--- src/rtl/sram_arb_pkg.sv ---
// Shared types for the SRAM port arbiter: controller state, read owner tags
// and the byte-offset width of a 32-bit word address.
package sram_arb_pkg;

    typedef enum logic {
        ST_INIT = 1'b0,
        ST_RUN  = 1'b1
    } state_e;

    typedef enum logic {
        TAG_IF = 1'b0,
        TAG_LS = 1'b1
    } owner_tag_e;

    localparam int WORD_LSB = 2;

endpackage

--- src/rtl/sram_rd_tag_pipe.sv ---
// Tracks port B reads in flight: a valid+owner shift register RD_LAT deep,
// so the response pops out exactly when the SRAM presents the data.
module sram_rd_tag_pipe
    import sram_arb_pkg::*;
#(
    parameter int RD_LAT = 1
) (
    input  logic clk,
    input  logic rst_n,
    input  logic push,
    input  logic push_tag,
    output logic rsp_valid,
    output logic rsp_tag
);

    logic [RD_LAT:1] vld_q;
    logic [RD_LAT:1] tag_q;
    logic [RD_LAT:0] vld_pipe;
    logic [RD_LAT:0] tag_pipe;

    // Stage 0 is the grant of this cycle; stage RD_LAT lines up with doutb.
    assign vld_pipe = {vld_q, push};
    assign tag_pipe = {tag_q, push_tag};

    always_ff @(posedge clk) begin
        if (!rst_n) begin
            vld_q <= '0;
            tag_q <= '0;
        end else begin
            vld_q <= vld_pipe[RD_LAT-1:0];
            tag_q <= tag_pipe[RD_LAT-1:0];
        end
    end

    assign rsp_valid = vld_pipe[RD_LAT];
    assign rsp_tag   = tag_pipe[RD_LAT];

endmodule

--- src/rtl/sram_port_arbiter.sv ---
// Shares a write-port/read-port block SRAM between instruction fetch and
// load/store: waits out SRAM reset-busy, round-robins port B, routes read data.
module sram_port_arbiter
    import sram_arb_pkg::*;
#(
    parameter int ADDR_W = 32,
    parameter int RD_LAT = 1
) (
    input  logic              clk,
    input  logic              rst_n,
    input  logic              if_req_valid,
    input  logic [ADDR_W-1:0] if_req_addr,
    output logic              if_req_ready,
    output logic              if_rsp_valid,
    output logic [31:0]       if_rsp_data,
    input  logic              ls_req_valid,
    input  logic [3:0]        ls_req_we,
    input  logic [ADDR_W-1:0] ls_req_addr,
    input  logic [31:0]       ls_req_wdata,
    output logic              ls_req_ready,
    output logic              ls_rsp_valid,
    output logic [31:0]       ls_rsp_data,
    output logic              sram_ena,
    output logic [3:0]        sram_wea,
    output logic [ADDR_W-1:0] sram_addra,
    output logic [31:0]       sram_dina,
    output logic              sram_enb,
    output logic [ADDR_W-1:0] sram_addrb,
    input  logic [31:0]       sram_doutb,
    input  logic              sram_rsta_busy,
    input  logic              sram_rstb_busy
);

    state_e     state;
    owner_tag_e rr_ptr;

    logic              sram_idle;
    logic              run;
    logic              ls_is_wr;
    logic              ls_wr;
    logic              ls_rd_cand;
    logic              if_cand;
    logic              collision;
    logic              contested;
    logic              grant_if;
    logic              grant_ls;
    logic [ADDR_W-1:0] if_word_addr;
    logic [ADDR_W-1:0] ls_word_addr;
    logic              pipe_vld;
    logic              pipe_tag;
    logic [31:0]       if_data_q;
    logic [31:0]       ls_data_q;
    logic              unused_addr_lsb;

    assign sram_idle = !sram_rsta_busy && !sram_rstb_busy;

    // The INIT cycle that first sees the SRAM idle already serves requests,
    // so the first accept lands on the very cycle busy drops.
    assign run = rst_n && ((state == ST_RUN) || sram_idle);

    assign if_word_addr    = {if_req_addr[ADDR_W-1:WORD_LSB], {WORD_LSB{1'b0}}};
    assign ls_word_addr    = {ls_req_addr[ADDR_W-1:WORD_LSB], {WORD_LSB{1'b0}}};
    assign unused_addr_lsb = ^{if_req_addr[WORD_LSB-1:0], ls_req_addr[WORD_LSB-1:0]};

    assign ls_is_wr   = (ls_req_we != 4'd0);
    assign ls_wr      = run && ls_req_valid && ls_is_wr;
    assign ls_rd_cand = run && ls_req_valid && !ls_is_wr;

    // A same-word write wins; the fetch retries next cycle and sees new data.
    assign collision = ls_wr && if_req_valid &&
                       (if_req_addr[ADDR_W-1:WORD_LSB] == ls_req_addr[ADDR_W-1:WORD_LSB]);
    assign if_cand   = run && if_req_valid && !collision;

    assign contested = if_cand && ls_rd_cand;
    assign grant_if  = if_cand && (!ls_rd_cand || (rr_ptr == TAG_IF));
    assign grant_ls  = ls_rd_cand && (!if_cand || (rr_ptr == TAG_LS));

    assign if_req_ready = grant_if;
    assign ls_req_ready = grant_ls || (run && ls_is_wr);

    always_ff @(posedge clk) begin
        if (!rst_n) begin
            state  <= ST_INIT;
            rr_ptr <= TAG_IF;
        end else begin
            case (state)
                ST_INIT: if (sram_idle) state <= ST_RUN;
                ST_RUN:  state <= ST_RUN;
                default: state <= ST_INIT;
            endcase
            if (contested) begin
                rr_ptr <= (rr_ptr == TAG_IF) ? TAG_LS : TAG_IF;
            end
        end
    end

    always_comb begin
        sram_ena   = ls_wr;
        sram_wea   = 4'd0;
        sram_addra = '0;
        sram_dina  = 32'd0;
        if (ls_wr) begin
            sram_wea   = ls_req_we;
            sram_addra = ls_word_addr;
            sram_dina  = ls_req_wdata;
        end
    end

    always_comb begin
        sram_enb   = grant_if || grant_ls;
        sram_addrb = '0;
        if (grant_ls) begin
            sram_addrb = ls_word_addr;
        end else if (grant_if) begin
            sram_addrb = if_word_addr;
        end
    end

    sram_rd_tag_pipe #(
        .RD_LAT(RD_LAT)
    ) u_tag_pipe (
        .clk      (clk),
        .rst_n    (rst_n),
        .push     (sram_enb),
        .push_tag (grant_ls ? TAG_LS : TAG_IF),
        .rsp_valid(pipe_vld),
        .rsp_tag  (pipe_tag)
    );

    // Gating by rst_n drops a read that completes during a reset cycle.
    assign if_rsp_valid = rst_n && pipe_vld && (pipe_tag == TAG_IF);
    assign ls_rsp_valid = rst_n && pipe_vld && (pipe_tag == TAG_LS);

    always_ff @(posedge clk) begin
        if (!rst_n) begin
            if_data_q <= 32'd0;
            ls_data_q <= 32'd0;
        end else begin
            if (if_rsp_valid) if_data_q <= sram_doutb;
            if (ls_rsp_valid) ls_data_q <= sram_doutb;
        end
    end

    assign if_rsp_data = if_rsp_valid ? sram_doutb : if_data_q;
    assign ls_rsp_data = ls_rsp_valid ? sram_doutb : ls_data_q;

endmodule

--- config.mk ---
export PLATFORM = asap7
export DESIGN_NAME = sram_port_arbiter
export DESIGN_NICKNAME = d
export VERILOG_FILES = /design/src/rtl/sram_arb_pkg.sv /design/src/rtl/sram_rd_tag_pipe.sv /design/src/rtl/sram_port_arbiter.sv
export SDC_FILE = /design/constraint.sdc
export NUM_CORES = 1
export LEC_CHECK = 0
export BUFFER_PORTS_ARGS = -buffer_cell BUFx2_ASAP7_75t_R
export CAP_MARGIN = 15
export CORE_MARGIN = 1
export CORE_UTILIZATION = 45
export CORNER = BC
export DETAILED_ROUTE_END_ITERATION = 10
export GPL_TIMING_DRIVEN = 0
export PLACE_DENSITY = 0.83
export SYNTH_ARGS = -nofsm -noshare
export SYNTH_HDL_FRONTEND = slang
export SYNTH_HIERARCHICAL = 1
export SYNTH_MINIMUM_KEEP_SIZE = 0
export SYNTH_SLANG_ARGS = --single-unit
--- constraint.sdc ---
# times in ps, capacitances in fF
create_clock -name clk -period 240 [get_ports clk]
set_input_delay 24 -clock clk [delete_from_list [all_inputs] [get_ports clk]]
set_output_delay 24 -clock clk [all_outputs]
set_load 2 [all_outputs]
==> impl_metrics.toml <==
[yosys]
postSynthCellCount = 501
syn_area_per_cell_um2 = 0.122
synth_compound_area_share_pct = 19.7
netlist_area_um2 = 61.0
synth_cell_types = 24
synthAdderAreaFrac_pct = 0
ys_ff_latch = 68
ys_seq_area_share_pct = 32.5
yosys.area_share.simple_pct = 36.0
synth_comb_area_leader = "simple AND/OR/NAND/NOR gates"
synthXorXnorAreaFrac_pct = 5.52
ys_warn_count = 33

[clock_tree]
htreeDepth = 3
cts_buffers = 9
cts.clk_slew.worst_paths_ps = 16
tritoncts = "built"
cts_buffer_depth = 2
clock-sinks = 68
root_buffer = "BUFx4"
clkLatencyLatePin_ps = 45

[detailed_routing]
antenna_left = 0
viasPerCell = 6.38
wirelength_um = 1900
firstDrtPassIters = 4
dr_wl_m4_um = 338
dr_wl_m3_um = 881
drt_iter0_drc = 105
num_vias = 5834
drt_drc_violations_left = 0
wl_m2_um = 546
wire_per_inst_um = 2.08

[setup_path]
worstPathRequired_ps = 216
r2r_cells = 9
startpoint_type = "flip-flop"
max_stage_delay_ps = 40
path_cells = "OAI21x1, AND2x4, AND3x4, NAND3x1, OA21x2, BUFx6f, AO22x2, BUFx6f"
endpoint_kind = "primary output"
cp_max_fo = 8
cp.arrival_ps = 229
worstReg2RegEnd = "u_tag_pipe/rsp_valid"
cp_num_buf_inv = 2
slowest_stage = "DFFHQNx1"
crit_type = "reg2out"
startpoint = "state"
path_delay_family = "compound AO/OA/AOI/OAI gates"
crit_cells = 8
critPathMostFrequentCell = "BUFx6f"
crit_end = "sram_addrb[18]"
reg2reg_from = "state"
r2r_slack_ps = 43

[sta]
final.min_clock_period_ps = 253
slew_viol_final = 0
max_freq_mhz = 3950
setup-violations-final = 30
rsz0062_at_grt = "true"
setup-tns-final_ps = -329
tightest_slew_ps = 44.2
post-route-period-util_pct = 105
timing.final.ws_setup_ps = -13.1
hold_viol_final = 0
timing.slew.headroom_pct = 86.2
finalClockSkew_ps = 2.75

[power]
p_leak_nw = 69.4
worst_ir_drop_vdd_mv = 3.95
power.density_nw_per_um2 = 10300
finalPower_mw = 0.937

[global_routing]
grt-busiest-layer = "M3"
grt_overflow = 0
grt_pass1_wl_um = 2840
grt_pass1_vias = 5918
grt_max_degree = 11
use_m3_pct = 24.8
grt.total_usage_pct = 12.2
grt.m2_usage_pct = 20.5
m4_usage_pct = 9.36

[flow_run]
drv_cap = 0

[die]
die_area_um2 = 186
num_rows = 42
die_height_um = 13.6
die_w_um = 13.6
io_pins = 308
initial_core_util_pct = 46.4
core_um2 = 132

[layout]
synthToLayoutAreaGrowth_pct = 48.6
multiInputGateArea_um2 = 37.8
n_antenna_cell = 0
drive_gt1_share_pct = 70.2
final_nets = 964
final.fill_count = 667
fin_cells = 914
seq_area_um2 = 19.8

[run_status]
violations = "setup timing"
outcome = "finished with violations"

[placement]
gp_congestion = 0.620
placed_cells = 887
dp_hpwl_um = 1570
portBuffers = 299

[hold_path]
hp-class = "in2reg"
-- final cells by class --
| type | instances | share of cell area (%) |
|---|---|---|
| buffer | 40 | 4.45 |
| clock buffer | 14 | 1.56 |
| clock inverter | 1 | 0.0804 |
| inverter | 14 | 0.675 |
| multi-input combinational | 378 | 41.7 |
| sequential | 68 | 21.9 |
| tap | 84 | 2.70 |
| tie | 4 | 0.193 |
| timing repair buffer | 311 | 26.7 |
-- registers in the layout, indices dropped and copies added (netlist names) --
register              cells
u_tag_pipe/rsp_valid      1
rr_ptr                    1
if_data_q                32
u_tag_pipe/rsp_tag        1
state                     1
ls_data_q                32
-- cells in the mapped netlist --
cell	n	area [um^2]
INVx1	14	0.612
XNOR2x2	16	2.57
OAI22x1	4	0.583
AO221x1	4	0.583
TIELOx1	1	0.0437
AOI21x1	3	0.350
NOR2x1	64	5.60
AND2x4	3	0.437
AND3x1	10	0.875
DFFHQNx1	68	19.8
AND2x2	157	13.7
OA21x2	2	0.204
AND5x1	2	0.233
OR2x2	2	0.175
AO22x2	28	4.08
AO21x1	65	5.69
NAND3x1	2	0.321
OR4x1	4	0.408
AO22x1	3	0.394
BUFx2	38	2.77
XOR2x2	5	0.802
BUFx6f	3	0.437
AND4x1	2	0.204
OAI21x1	1	0.117
-- per-layer routing --
metal  part of all wire [%]  vias to the layer above
M6                        0                        0
M5                      7.0                        0
M7                        0                        -
M3                       46                      536
M4                       18                      160
M1                        -                     2278
M2                       29                     2860
-- cell families (layout without fill, tap and decap cells) --
| group | count (synthesis) | in the layout |
|---|---|---|
| simple gates | 246 | 247 |
| compound gates | 110 | 110 |
| flops | 68 | 68 |
| buf+inv | 55 | 380 |
| xor+xnor | 21 | 21 |
| other cells | 1 | 4 |
-- timing repair --
action | CTS | global route
endpoints found under the hold margin | 1 | 0
setup endpoints to repair | 132 | 131
pin swaps | 5 | 22
setup buffers | 4 | 2
gates resized for setup | 75 | 26
hold buffers | 2 | 0
cloned | 4 | 1
-- layout by cell type (no fill, tap or decap), types with 2 or more instances in the layout --
| cell type | n |
|---|---|
| BUFx4 | 9 |
| INVx1 | 14 |
| BUFx2 | 293 |
| TIELOx1 | 4 |
| XNOR2x2 | 16 |
| AO22x2 | 28 |
| NOR2x1 | 64 |
| DFFHQNx1 | 68 |
| AND2x4 | 4 |
| AO22x1 | 3 |
| AND2x2 | 157 |
| AND3x1 | 8 |
| OAI22x1 | 4 |
| AND5x1 | 2 |
| XOR2x2 | 5 |
| BUFx6f | 30 |
| BUFx4f | 6 |
| AOI21x1 | 3 |
| AO21x1 | 65 |
| OA21x2 | 2 |
| BUFx3 | 27 |
| AO221x1 | 4 |
| AND4x1 | 2 |
| OR4x1 | 4 |
-- stage by stage --
step	setup WS [ps]	hold WS, ps	area (um^2)	utilization [%]
floorplan	42.1	25.1	61.2	-
global placement	3.79	48.0	85.4	64.9
detailed placement	2.94	48.3	85.4	64.9
CTS	-19.9	2.62	89.5	68.0
global route	-21.5	2.24	90.7	68.9
finish	-13.1	3.67	90.7	68.9
-- worst register-to-register path: stages (launching register included) --
cell and delay [ps]:
DFFHQNx1 40, OAI21x1 12, AND2x4 20, AND3x4 21, NAND3x1 9, OA21x2 30
BUFx6f 19, OR2x2 16, BUFx3 12, AND2x4 13
-- report_power, final --
group	internal, mW	switching, mW	total [mW]
logic	0.133	0.0964	0.230
registers	0.431	0.00150	0.433
clock network	0.132	0.142	0.274
-- worst min-delay path by stage --
stage               startpoint            endpoint  slack (ps)  depth (start not counted)
floorplan                rst_n  u_tag_pipe/rsp_tag          25                          1
global placement         rst_n  u_tag_pipe/rsp_tag          48                          2
detailed placement       rst_n  u_tag_pipe/rsp_tag          48                          2
CTS                      rst_n               state           3                          2
global route             rst_n               state           2                          2
finish                   rst_n               state           4                          2
Power figures use the tool's default switching activity.
